`config.mk`:
```
export PLATFORM = ihp-sg13g2
export DESIGN_NAME = dec_scan
export DESIGN_NICKNAME = d
export VERILOG_FILES = /design/src/rtl/dec_pkg.sv /design/src/rtl/dec_onehot.sv /design/src/rtl/dec_scan.sv
export SDC_FILE = /design/constraint.sdc
export NUM_CORES = 1
export LEC_CHECK = 0
export BUFFER_PORTS_ARGS = -buffer_cell sg13g2_buf_4
export CAP_MARGIN = 10
export CORE_AREA = 24 24 87 90
export CTS_CLUSTER_DIAMETER = 50
export DETAILED_ROUTE_END_ITERATION = 16
export DIE_AREA = 0 0 111 114
export GPL_TIMING_DRIVEN = 0
export PLACE_DENSITY = 0.41
export SYNTH_ARGS = -nofsm -noshare
export SYNTH_HDL_FRONTEND = slang
export SYNTH_HIERARCHICAL = 1
export SYNTH_SLANG_ARGS = --single-unit
```
`constraint.sdc`:
```
create_clock -name clk -period 0.85 [get_ports clk]
set_input_delay 0.085 -clock clk [delete_from_list [all_inputs] [get_ports clk]]
set_output_delay 0.085 -clock clk [all_outputs]
set_load 0.05 [all_outputs]
```
`src/rtl/dec_pkg.sv`:
```
// Shared definitions for the dec_scan decoder/scanner: FSM states and mode encodings.
package dec_pkg;

    typedef enum logic [1:0] {
        ST_IDLE   = 2'd0,
        ST_DIRECT = 2'd1,
        ST_SCAN   = 2'd2
    } state_t;

    localparam logic MODE_DIRECT = 1'b0;
    localparam logic MODE_SCAN   = 1'b1;

endpackage

```
`src/rtl/dec_onehot.sv`:
```
// Combinational N-to-2^N one-hot decoder; all-zero output when disabled.
module dec_onehot #(
    parameter int N = 2
) (
    input  logic [N-1:0]      sel,
    input  logic              en,
    output logic [(1<<N)-1:0] y
);

    always_comb begin
        y = '0;
        if (en) begin
            y[sel] = 1'b1;
        end
    end

endmodule

```
`src/rtl/dec_scan.sv`:
```
// One-hot decoder with direct (handshaked select) and auto-scan modes.
// Output y is registered from the decode of the next index, so it is always one-hot or zero.
module dec_scan
    import dec_pkg::*;
#(
    parameter int N     = 2,
    parameter int DWELL = 1
) (
    input  logic              clk,
    input  logic              rst_n,
    input  logic              en,
    input  logic              mode,
    input  logic              in_valid,
    output logic              in_ready,
    input  logic [N-1:0]      i,
    output logic [(1<<N)-1:0] y,
    output logic [N-1:0]      idx,
    output logic              wrap,
    output logic              busy
);

    localparam int          W          = 1 << N;
    localparam logic [7:0]  DWELL_LAST = 8'(DWELL - 1);
    localparam logic [N-1:0] IDX_LAST  = '1;

    state_t         r_state;
    logic [W-1:0]   r_y;
    logic [N-1:0]   r_idx;
    logic [7:0]     r_cnt;
    logic           r_wrap;

    state_t         w_nextState;
    logic [N-1:0]   w_nextIdx;
    logic           w_nextOn;
    logic [7:0]     w_nextCnt;
    logic           w_nextWrap;
    logic [W-1:0]   w_y;

    assign in_ready = (r_state == ST_DIRECT);
    assign busy     = (r_state == ST_SCAN);
    assign y        = r_y;
    assign idx      = r_idx;
    assign wrap     = r_wrap;

    // Whenever the output goes dark the index is forced to 0, so idx tracks y.
    always_comb begin
        w_nextState = r_state;
        w_nextIdx   = r_idx;
        w_nextOn    = |r_y;
        w_nextCnt   = r_cnt;
        w_nextWrap  = 1'b0;
        if (!en) begin
            w_nextState = ST_IDLE;
            w_nextIdx   = '0;
            w_nextOn    = 1'b0;
            w_nextCnt   = '0;
        end else begin
            case (r_state)
                ST_IDLE, ST_DIRECT: begin
                    if (mode == MODE_SCAN) begin
                        w_nextState = ST_SCAN;
                        w_nextIdx   = '0;
                        w_nextOn    = 1'b1;
                        w_nextCnt   = '0;
                    end else if (r_state == ST_IDLE) begin
                        w_nextState = ST_DIRECT;
                        w_nextIdx   = '0;
                        w_nextOn    = 1'b0;
                        w_nextCnt   = '0;
                    end else if (in_valid) begin
                        w_nextIdx = i;
                        w_nextOn  = 1'b1;
                    end
                end
                ST_SCAN: begin
                    if (mode == MODE_DIRECT) begin
                        w_nextState = ST_DIRECT;
                        w_nextIdx   = '0;
                        w_nextOn    = 1'b0;
                        w_nextCnt   = '0;
                    end else if (r_cnt >= DWELL_LAST) begin
                        w_nextIdx  = r_idx + N'(1);
                        w_nextOn   = 1'b1;
                        w_nextCnt  = '0;
                        w_nextWrap = (r_idx == IDX_LAST);
                    end else begin
                        w_nextOn  = 1'b1;
                        w_nextCnt = r_cnt + 8'd1;
                    end
                end
                default: begin
                    w_nextState = ST_IDLE;
                    w_nextIdx   = '0;
                    w_nextOn    = 1'b0;
                    w_nextCnt   = '0;
                end
            endcase
        end
    end

    dec_onehot #(.N(N)) u_onehot (
        .sel (w_nextIdx),
        .en  (w_nextOn),
        .y   (w_y)
    );

    always_ff @(posedge clk or negedge rst_n) begin
        if (!rst_n) begin
            r_state <= ST_IDLE;
            r_y     <= '0;
            r_idx   <= '0;
            r_cnt   <= '0;
            r_wrap  <= 1'b0;
        end else begin
            r_state <= w_nextState;
            r_y     <= w_y;
            r_idx   <= w_nextIdx;
            r_cnt   <= w_nextCnt;
            r_wrap  <= w_nextWrap;
        end
    end

endmodule

```
-- Yosys cells after proc, flatten, opt, wreduce, memory -nomap -nowiden
Index checks and enable logic that the tools add are counted.
- flip-flop bits (word level): 9
- input port bits: 7
- output and inout bits: 9
- logic and storage cells: 40
- add/sub/neg operators: 1
- magnitude comparators: 2
- equal/unequal tests: 5
- multiplexer cells: 23
- reductions and logical operators: 5
- operators with widths (cell ; number):
    $mux W2 ; 9
    $mux W1 ; 9
    $pmux W2 S2 ; 2
    $eq A2 B2 Y1 const B ; 2
    $mux W4 ; 1
    $ne A4 B4 Y1 const B ; 1
    $reduce_or A4 Y1 ; 1
    $lt A2 B3 Y1 const B ; 1
    $ne A3 B3 Y1 const B ; 1
    $add A2 B1 Y2 const B ; 1
    $demux W1 S2 ; 1
    $eq A2 B1 Y1 const B ; 1
    $ge A2 B1 Y1 const B ; 1
    $logic_not A2 Y1 ; 1
    $pmux W1 S2 ; 1
    $reduce_and A2 Y1 ; 1
    $reduce_or A2 Y1 ; 1
    $logic_and A1 B1 Y1 ; 1

-- Logic depth before layout (Yosys ltp)
Gate-level depths: netlist of run 1.
- depth after elaboration: 10
- mapped depth: 5
- mapped depth without buffers: 5

-- By module
The synthesis of run 1 kept the hierarchy.
- by module, submodules not included (module ; instances ; cells an instance ; area an instance (µm²) ; sequential area each (µm²)):
    dec_scan ; 1 ; 33 ; 691.3 ; 440.9
    dec_onehot ; 1 ; 6 ; 61.7 ; 0.0

-- Worst setup path after synthesis of run 1
Ideal clock, no wire load.
- kind: register -> register
- start point: register r_state[0]
- end point: register r_y[0], in the netlist y[0]
- library setup time: 0.120 ns
- arrival: 0.915 ns
- required time: 0.730 ns
- setup slack: -0.185 ns
- cell stages (with the launch flop): 6
- buffers on the path: 0
- period minus slack after synthesis: 1.035 ns
- cells stage by stage: dfrbpq_1 -> nor2b_2 -> nand2_1 -> o21ai_1 -> nor2b_2 -> nor2b_2
- elaborated cells on any way between the ends: 18
- classes of those cells: order compare: 2; eq/ne: 2; mux: 11; reduce/logical: 3
- RTL lines (element ; line ; text):
    start: declaration ; dec_scan.sv:26 ; state_t r_state;
    start signal: assignment ; dec_scan.sv:115 ; r_state <= w_nextState;
    $eq A2 B1 Y1 ; -- ;
    net in_ready ; dec_scan.sv:14 ; output logic in_ready,
    $reduce_or A2 Y1 ; dec_scan.sv:58 ; case (r_state)
    $pmux W1 S2 ; dec_scan.sv:58 ;
    $mux W1 ; dec_scan.sv:52 ; if (!en) begin
    net w_nextOn ; dec_scan.sv:34 ; logic w_nextOn;
    $mux W4 ; dec_onehot.sv:12 ; if (en) begin
    net w_y[0] ; dec_scan.sv:37 ; logic [W-1:0] w_y;
    end signal: assignment ; dec_scan.sv:116 ; r_y <= w_y;
    end: declaration ; dec_scan.sv:27 ; logic [W-1:0] r_y;
The timed path passes the listed nets, and every way through them passes these cells.
A chain may end at the register's enable or synchronous reset.

-- Worst setup path in the final report of run 1
- start point: register r_state[0]
- end point: register r_y[3], in the netlist y[3]
- cells in the longest elaborated chain, start to end: 10
- elaborated cells on any way between the ends: 18
- classes of those cells: order compare: 2; eq/ne: 2; mux: 11; reduce/logical: 3
- RTL lines (element ; line ; text):
    $logic_not A2 Y1 ; dec_scan.sv:58, dec_scan.sv:65 ;
    $mux W2 ; dec_scan.sv:65 ; end else if (r_state == ST_IDLE) begin
    $mux W2 ; dec_scan.sv:60 ; if (mode == MODE_SCAN) begin
    $pmux W2 S2 (*) ; dec_scan.sv:58 ;
    $mux W2 (*) ; dec_scan.sv:52 ;
    net w_nextIdx[1] ; dec_scan.sv:33 ; logic [N-1:0] w_nextIdx;
    $lt A2 B3 Y1 (implied by the code) or $ge A2 B1 Y1 (tied branches) ; dec_onehot.sv:13 ; y[sel] = 1'b1;
    $logic_and A1 B1 Y1 (implied by the code) ; dec_onehot.sv:13 ;
    $mux W1 (implied by the code) ; dec_onehot.sv:13 ;
    $demux W1 S2 (*) ; dec_onehot.sv:13 ;
    $mux W4 (*) ; dec_onehot.sv:12 ;
    net w_y[3] ; dec_scan.sv:37 ;
Mark *: on every way through the listed nets, which the timed path passes. The rest lies on a longest branch.

==> results of run 1 <==
worst paths after layout:
path,end,startpoint,cells past startpoint
setup / recovery,y[3],r_state[0],5
hold / removal,r_state[0],mode,2
setup reg to reg,y[3],r_state[0],5
hold reg to reg,wrap,idx[1],2
max in group asynchronous,y[0],rst_n,2
min in group asynchronous,y[3],rst_n,1
placed cells by master, fill, tap and decap left out:
| cell type | n |
|---|---|
| a21oi_1 | 1 |
| a21oi_2 | 2 |
| and2_1 | 1 |
| and3_1 | 1 |
| buf_1 | 11 |
| buf_2 | 3 |
| buf_4 | 14 |
| buf_8 | 1 |
| dfrbpq_1 | 7 |
| dfrbpq_2 | 2 |
| inv_1 | 3 |
| mux2_1 | 2 |
| nand2_1 | 3 |
| nand2b_1 | 1 |
| nand3_1 | 2 |
| nand3b_1 | 3 |
| nor2_1 | 1 |
| nor2_2 | 1 |
| nor2b_1 | 3 |
| nor2b_2 | 3 |
| nor4_1 | 1 |
| o21ai_1 | 1 |
| or2_1 | 1 |
| xor2_1 | 1 |
cell families after synthesis:
| logic type | count (synthesis) |
|---|---|
| AOI/OAI and AO/OA | 4 |
| xor gates and xnor gates | 1 |
| buffers and inverters | 2 |
| DFF | 9 |
| muxes | 2 |
| and+or+nand+nor | 21 |
stage by stage:
| step | instance area (um^2) | TNS (ns) | cells | hold WS [ns] |
|---|---|---|---|---|
| 4_1_cts | 1080 | -0.179 | 67 | 0.0495 |
| 5_1_grt | 1100 | -0.722 | 69 | 0.0468 |
| 3_3_place_gp | 978 | -0.284 | 54 | 0.229 |
| 2_1_floorplan | 760 | -0.525 | 39 | 0.138 |
| 3_5_place_dp | 985 | -0.234 | 55 | 0.232 |
| 6_report | 1100 | -0.202 | 69 | 0.0583 |
cell type report:
type                    instances  share of cell area, %
inverters                       2                  0.985
clock inverters                 1                  0.493
multi-input cells              28                   28.1
repair buffers                 26                   27.8
flip-flops and latches          9                   40.2
clock buffers                   3                   2.46
sequential cells by signal, indices dropped and copies added (netlist names):
register	flops
y	4
idx	2
r_state	2
wrap	1
critical path, cell delays in order (launching register included):
cell	delay [ns]
dfrbpq_2	0.20
buf_1	0.07
nand3b_1	0.14
nand2b_1	0.12
a21oi_2	0.11
and3_1	0.14
power by group:
group          switching (mW)  internal, mW
Clock                  0.0934        0.0737
Sequential            0.00656         0.584
Combinational          0.0513        0.0549
synth_stat cells:
master    count  area [um^2]
dfrbpq_1      9          441
nand2_1       3         21.8
nand3b_1      3         38.1
nor2b_1       3         27.2
nor2b_2       3         38.1
a21oi_1       2         18.1
inv_1         2         10.9
mux2_1        2         36.3
nand3_1       2         18.1
nor2_1        2         14.5
a21oi_2       1         14.5
and2_1        1         9.07
and3_1        1         12.7
nand2b_1      1         9.07
nor4_1        1         10.9
o21ai_1       1         9.07
or2_1         1         9.07
xor2_1        1         14.5
repair_timing:
item                       CTS  global route
pin swaps                    3             3
hold endpoints to repair     0             0
setup endpoints to repair    4             7
setup buffers                8             2
resized for setup            1             2
per-layer routing:
| layer | share of wire (%) | up-vias |
|---|---|---|
| Metal1 | - | 198 |
| Metal2 | 64 | 146 |
| Metal3 | 34 | 6 |
| Metal4 | 2.1 | 0 |
| Metal5 | 0 | - |
==> results.cfg, run 1 <==
[outcome]
status = finished with violations
violations = negative setup slack

[sta]
rsz0062_at_grt = yes
fin_crit_sh_pct = 106
max_freq_mhz = 1100
drv_fanout = 0
hold_violations = 0
fin_skew_ns = 0.00702
period_needed_ns = 0.905
tightest_slew_ns = 0.222
drv_slew = 0
setup_viol_count_final = 6
slew_headroom_pct = 91.2
final.setup.worst_slack_ns = -0.0550

[final_layout]
layout-drive-gt1-share_pct = 37.7
seqCellArea_um2 = 445
nNetsFinal = 77
area_delta_synth_final_pct = 46.7
fill_cells = 267
final_util_pct = 29.1
antenna_cells = 0
multi_input_area_um2 = 310

[floorplan]
initial_core_util_pct = 19.8
die_area_um2 = 12700
die_height_um = 114
fp-row-count = 16
boundaryPins = 16
n_tap_cell = 0
chipWidth_um = 111
core_um2 = 3800

[critical_path]
worst_setup_path_start_kind = flip-flop
cp-end-kind = flip-flop
r2r_setup_slack_ns = -0.05
path_class = reg2reg
worst-path-max-fanout = 4
cp.arrival_ns = 0.95
cp_data_required_time_ns = 0.89

[global_route]
grt_use_metal4_pct = 0
global_route.usage.metal3_pct = 2.56
metal2_usage_pct = 6.29
grtUsageTotal_pct = 2.08
grt_remaining_overflow = 0
grt_antenna_before_repair = 0
grt_pass1_vias = 367
grt_pass1_wl_mm = 2.66
grt_max_degree = 9
busiest_layer = Metal2

[route]
drt_iter0_markers = 62
routed_wl_mm = 1.73
drtPass1Iterations = 2
drc = 0
postRouteAntennaNets = 0
wl_metal3_um = 590
via_per_inst = 5.07
wl_metal4_um = 37
wl_metal2_mm = 1.11
vias = 350
wl_per_cell_um = 25.1

[clock_tree]
clk_path_buf_depth = 2
ctsHoldBuffers = 0
path_clk_slew_ns = 0.06
cts_tree = done
cts_sinks = 9
cts_buffers = 3
root_buffer = buf_2
cts_max_level = 1
clock_latency_ns = 0.16

[synth]
syn_area_per_cell_um2 = 19.3
synth_simple_gate_area_share_pct = 27.7
synthXorXnorAreaFrac_pct = 1.93
syn-num-nets = 46
postSynthCellCount = 39
yosys_warnings = 4
synthMuxAreaShare_pct = 4.82
ys_types = 18
synth-seq-cells = 9
ys_seq_area_share_pct = 58.6
synth_compound_area_share_pct = 5.54
synth_area_um2 = 753
synth_comb_area_leader = simple AND/OR/NAND/NOR gates

[power_and_ir_drop]
cellPowerDensity_nw_per_um2 = 781
power_leakage_nw = 174
peakVddDrop_mv = 2.66
finalPower_mw = 0.863

[placement]
gp_congestion = 0.488
portBuffers = 15
hpwl_mm = 1.34
pre_cts_ws_ns = -0.0979

[worst_hold_path]
hp-class = in2reg

[flow_run]
cap_violations = 0
(Power assumes the default switching activity.)
==> run 2, diff against run 1 <==
Settings changed: TNS_END_PERCENT set to 10.
==> run 2 against run 1 <==
The run still ends with negative setup slack unresolved; total power decreased by 1.0%; via count shrank 8.0%; core utilization shrank 0.57 points; critical endpoint is now y[0].
==> results.cfg, run 2 (synthesis results as in run 1) <==
[placement]
gp_congestion = 0.491
hpwl_mm = 1.30
place_inst = 55
portBuffers = 15

[floorplan]
die_area_um2 = 12700
die_height_um = 114
core_um2 = 3800
n_tap_cell = 0
chipWidth_um = 111
boundaryPins = 16
fp-row-count = 16
initial_core_util_pct = 19.8

[sta]
drv_fanout = 0
rsz0062_at_grt = yes
fin_crit_sh_pct = 106
fin_hold_ws_ns = 0.0625
fin_skew_ns = 0.00528
hold_violations = 0
tns_ns = -0.157
tightest_slew_ns = 0.225
final.setup.worst_slack_ns = -0.0535
drv_slew = 0
setup_viol_count_final = 4
period_needed_ns = 0.904
slew_headroom_pct = 91.0
max_freq_mhz = 1110

[clock_tree]
clk_path_buf_depth = 2
clock_latency_ns = 0.16
path_clk_slew_ns = 0.06
cts_tree = done
cts_max_level = 1
ctsHoldBuffers = 0
root_buffer = buf_2
cts_sinks = 9
cts_buffers = 3

[power_and_ir_drop]
share_comb_of_total_power_pct = 12.0
switchingPower_mw = 0.145
seqPwrFrac_pct = 69.1
power_leakage_nw = 174
cellPowerDensity_nw_per_um2 = 789
internal_power_mw = 0.710
peakVddDrop_mv = 2.69
clock_power_share_pct = 18.9
swShare_pct = 17.0

[route]
postRouteAntennaNets = 0
routed_wl_mm = 1.65
drtPass1Iterations = 2
drc = 0
wl_per_cell_um = 24.6
vias = 322
via_per_inst = 4.81
drt_iter0_markers = 33

[final_layout]
nNetsFinal = 75
final_cell_mix = 15 x buf_4, 8 x buf_1, 7 x dfrbpq_1
largest_reg_flops = 4
fin_cells = 67
area_delta_synth_final_pct = 43.9
antenna_cells = 0
layout-drive-gt1-share_pct = 40.3
mostFrequentLayoutCell = buf_4
final_util_pct = 28.5

[critical_path]
cp.arrival_ns = 0.94
cpMostUsedCell = nor2b_2
crit_slowest_cell = dfrbpq_2
cpPeakStageDelay_ns = 0.21
cp_cell_sequence = nor2b_2 > nand2_1 > o21ai_1 > nor2b_2 > nor2b_2
cp_top_family = simple AND/OR/NAND/NOR gates
path_class = reg2reg
cp_data_required_time_ns = 0.89
worst-path-max-fanout = 4
worst_setup_path_start_kind = flip-flop
path_buf_inv = 0
cp-end-kind = flip-flop

[outcome]
violations = negative setup slack
status = finished with violations

[global_route]
grt_remaining_overflow = 0
grt_pass1_vias = 334
grtUsageTotal_pct = 1.97
grt_pass1_wl_mm = 2.49
grt_max_degree = 9
grt_antenna_before_repair = 0

[worst_hold_path]
hp-class = in2reg

[flow_run]
cap_violations = 0
## run 2: final cells by class
type,instances,area (um^2)
clock buffer,3,27.2
inverter,2,10.9
sequential,9,445
timing repair buffer,24,285
clock inverter,1,5.44
fill,268,2720
multi-input combinational,28,310
## run 2: per-layer routing
layer   share of wire (%)  wire length, um  GRT usage [%]
Metal5                  0                0              0
Metal3                 36              599           2.56
Metal4               0.43                7              0
Metal2                 63             1040           5.78
## run 2: power groups by stage
stage	combinational [mW]	sequential [mW]	clock (mW)
6_report	0.102	0.591	0.162
2_1_floorplan	0.0404	0.608	0
5_1_grt	0.110	0.591	0.181
4_1_cts	0.103	0.591	0.166
3_3_place_gp	0.0944	0.599	0
3_5_place_dp	0.0948	0.599	0
## run 2: what timing repair did
action | 4_1_cts | 5_1_grt
resized for setup | 3 | 1
setup endpoints to repair | 5 | 7
pin swaps | 4 | 1
endpoints found under the hold margin | 0 | 0
setup buffers | 8 | 0
## run 2: worst paths after layout
path / startpoint / end / slack (ns) / cells past startpoint
max: r_state[0] / y[0] / -0.05 / 5
max reg2reg: r_state[0] / y[0] / -0.05 / 5
max in group asynchronous: rst_n / y[1] / 0.46 / 2
min: mode / r_state[0] / 0.06 / 2
min in group asynchronous: rst_n / y[3] / 0.10 / 1
min reg2reg: idx[1] / wrap / 0.34 / 2
## run 2: through the flow
stage	power (mW)	instance area (um^2)	worst slack [ns]
after floorplan	0.649	755	-0.172
after global placement	0.693	973	-0.120
after detailed placement	0.694	980	-0.109
after CTS	0.860	1080	-0.0569
after global routing	0.882	1080	-0.143
final	0.855	1080	-0.0535
## run 2: worst reg2reg max path, stage delays in order (launching register included)
cell	delay, ns
dfrbpq_2	0.21
nor2b_2	0.14
nand2_1	0.06
o21ai_1	0.13
nor2b_2	0.14
nor2b_2	0.10
==> run 3, diff against run 2 <==
Settings changed: GPL_ROUTABILITY_DRIVEN set to 0, PLACE_DENSITY 0.41 to unset, PLACE_DENSITY_LB_ADDON set to 0.15.
==> run 3 against run 2 <==
The flow still finishes with violations (negative setup slack); flip-flop and latch count did not move; design area is 1.3% lower; first-iteration DRC count is 27% lower; via count rose by 4.7%; setup slack gained 0.013 ns; sequential share of layout area grew 0.56 points; wire length decreased by 3.5%; combinational power is essentially flat; die area stayed put; clock power barely moved; clock-buffer cell count is the same; non-clock buffer count shrank 3; largest cell class unchanged.
==> results.cfg, run 3 (synthesis results as in run 1) <==
[global_route]
grt_pass1_vias = 395
grt_pass1_wl_mm = 2.53
grtUsageTotal_pct = 2.00
grt_remaining_overflow = 0
grt_max_degree = 9
grt_antenna_before_repair = 0

[critical_path]
cp.arrival_ns = 0.93
cpMostUsedCell = nor2b_2
worst_setup_path_start_kind = flip-flop
cp-end-kind = flip-flop
cp_data_required_time_ns = 0.89
cpPeakStageDelay_ns = 0.20
regToRegEndpoint = y[0]
worstSetupPathDepth = 5
reg2regPathDepth = 5
worst-path-max-fanout = 4
r2r-start = r_state[0]
path_buf_inv = 0
crit_path_start = r_state[0]
r2r_setup_slack_ns = -0.04
crit_slowest_cell = dfrbpq_2
worstSetupEndpoint = y[0]
path_class = reg2reg
cp_top_family = simple AND/OR/NAND/NOR gates
cp_cell_sequence = nor2b_2 > nand2_2 > o21ai_1 > nor2b_2 > nor2b_2

[route]
postRouteAntennaNets = 0
drtPass1Iterations = 4
wl_per_cell_um = 24.8
vias = 337
wl_metal4_um = 2
drc = 0
wl_metal3_um = 890
highest_layer = Metal4
routed_wl_mm = 1.59
via_per_inst = 5.27
wl_metal2_um = 694
drt_iter0_markers = 24

[placement]
placed_cell_area_um2 = 980
portBuffers = 15
hpwl_mm = 1.30
pre_cts_ws_ns = -0.119

[floorplan]
die_height_um = 114
die_area_um2 = 12700
boundaryPins = 16
n_tap_cell = 0
chipWidth_um = 111
fp-row-count = 16
core_um2 = 3800
initial_core_util_pct = 19.8

[final_layout]
nNetsFinal = 72
area_delta_synth_final_pct = 41.9
final_util_pct = 28.1
stdcell_area_um2 = 1070
fill_cells = 270
mostFrequentLayoutCell = buf_4
final_cell_mix = 14 x buf_4, 7 x dfrbpq_1, 6 x buf_1
antenna_cells = 0
largest_reg_flops = 4
layout-drive-gt1-share_pct = 40.6

[sta]
tightest_slew_ns = 0.234
max_freq_mhz = 1120
drv_fanout = 0
slew_headroom_pct = 90.7
rsz0062_at_grt = yes
tns_ns = -0.0883
fin_crit_sh_pct = 105
period_needed_ns = 0.890
final.setup.worst_slack_ns = -0.0403
hold_violations = 0
drv_slew = 0
fin_skew_ns = 0.000912
setup_viol_count_final = 4

[worst_hold_path]
hp-class = in2reg
hold_depth = 2

[power_and_ir_drop]
cellPowerDensity_nw_per_um2 = 800
peakVddDrop_mv = 6.30
power_leakage_nw = 175

[outcome]
status = finished with violations
violations = negative setup slack

[clock_tree]
cts_buffers = 3
path_clk_slew_ns = 0.05
clk_path_buf_depth = 2
root_buffer = buf_2
cts_tree = done
clock_latency_ns = 0.15
cts_max_level = 1
ctsHoldBuffers = 0
cts_sinks = 9

[flow_run]
cap_violations = 0
## run 3: cell count changes in the layout (fill, tap and decap cells not counted)
| cell | before | now |
|---|---|---|
| buf_1 | 8 | 6 |
| buf_2 | 4 | 3 |
| buf_4 | 15 | 14 |
| buf_8 | 0 | 1 |
| nand2_1 | 3 | 2 |
| nand2_2 | 0 | 1 |
| nor2_1 | 1 | 2 |
| nor2_2 | 1 | 0 |
## run 3: layout make-up
type	instances	area, um^2	area share (%)
clock inverter	1	5.44	0.509
timing repair buffer	21	270	25.3
sequential	9	445	41.6
inverter	2	10.9	1.02
multi-input combinational	28	310	29.0
clock buffer	3	27.2	2.55
## run 3: timing repair
| action | in CTS | in global routing |
|---|---|---|
| setup buffers | 5 | 0 |
| gates cloned | 0 | 0 |
| endpoints found under the setup margin | 5 | 5 |
| pin swaps | 2 | 1 |
| gates resized for setup | 2 | 2 |
## run 3: per-stage QoR
step	cells	power, mW	hold slack [ns]
after floorplan	39	0.649	0.138
after global placement	54	0.694	0.232
after detailed placement	55	0.694	0.227
after CTS	64	0.860	0.0562
after global routing	64	0.897	0.0470
final	64	0.855	0.0609
## run 3: how the worst min path moves through the flow
stage,from,to,slack [ns]
detailed placement,mode,r_state[0],0.23
floorplan,mode,r_state[0],0.14
CTS,mode,r_state[0],0.06
global route,mode,r_state[0],0.05
finish,mode,r_state[0],0.06
global placement,mode,r_state[0],0.23
## run 3: per-layer routing
metal   vias to the layer above  global-route usage (%)
Metal1                      190                       -
Metal2                      145                    4.51
Metal5                        -                       0
Metal4                        0                       0
Metal3                        2                    3.61
## run 3: report_power, final
| group | internal, mW | switching, mW | total [mW] |
|---|---|---|---|
| combinational | 0.0528 | 0.0502 | 0.103 |
| sequential | 0.584 | 0.00630 | 0.590 |
| clock | 0.0735 | 0.0882 | 0.162 |
| total | 0.710 | 0.145 | 0.855 |
## run 3: worst reg2reg max path, delay by kind of cell (launching register included)
kind	cells	stage delay (ns)
AND/OR/NAND/NOR	4	0.44
AO/OA/AOI/OAI	1	0.13
flip-flops	1	0.20
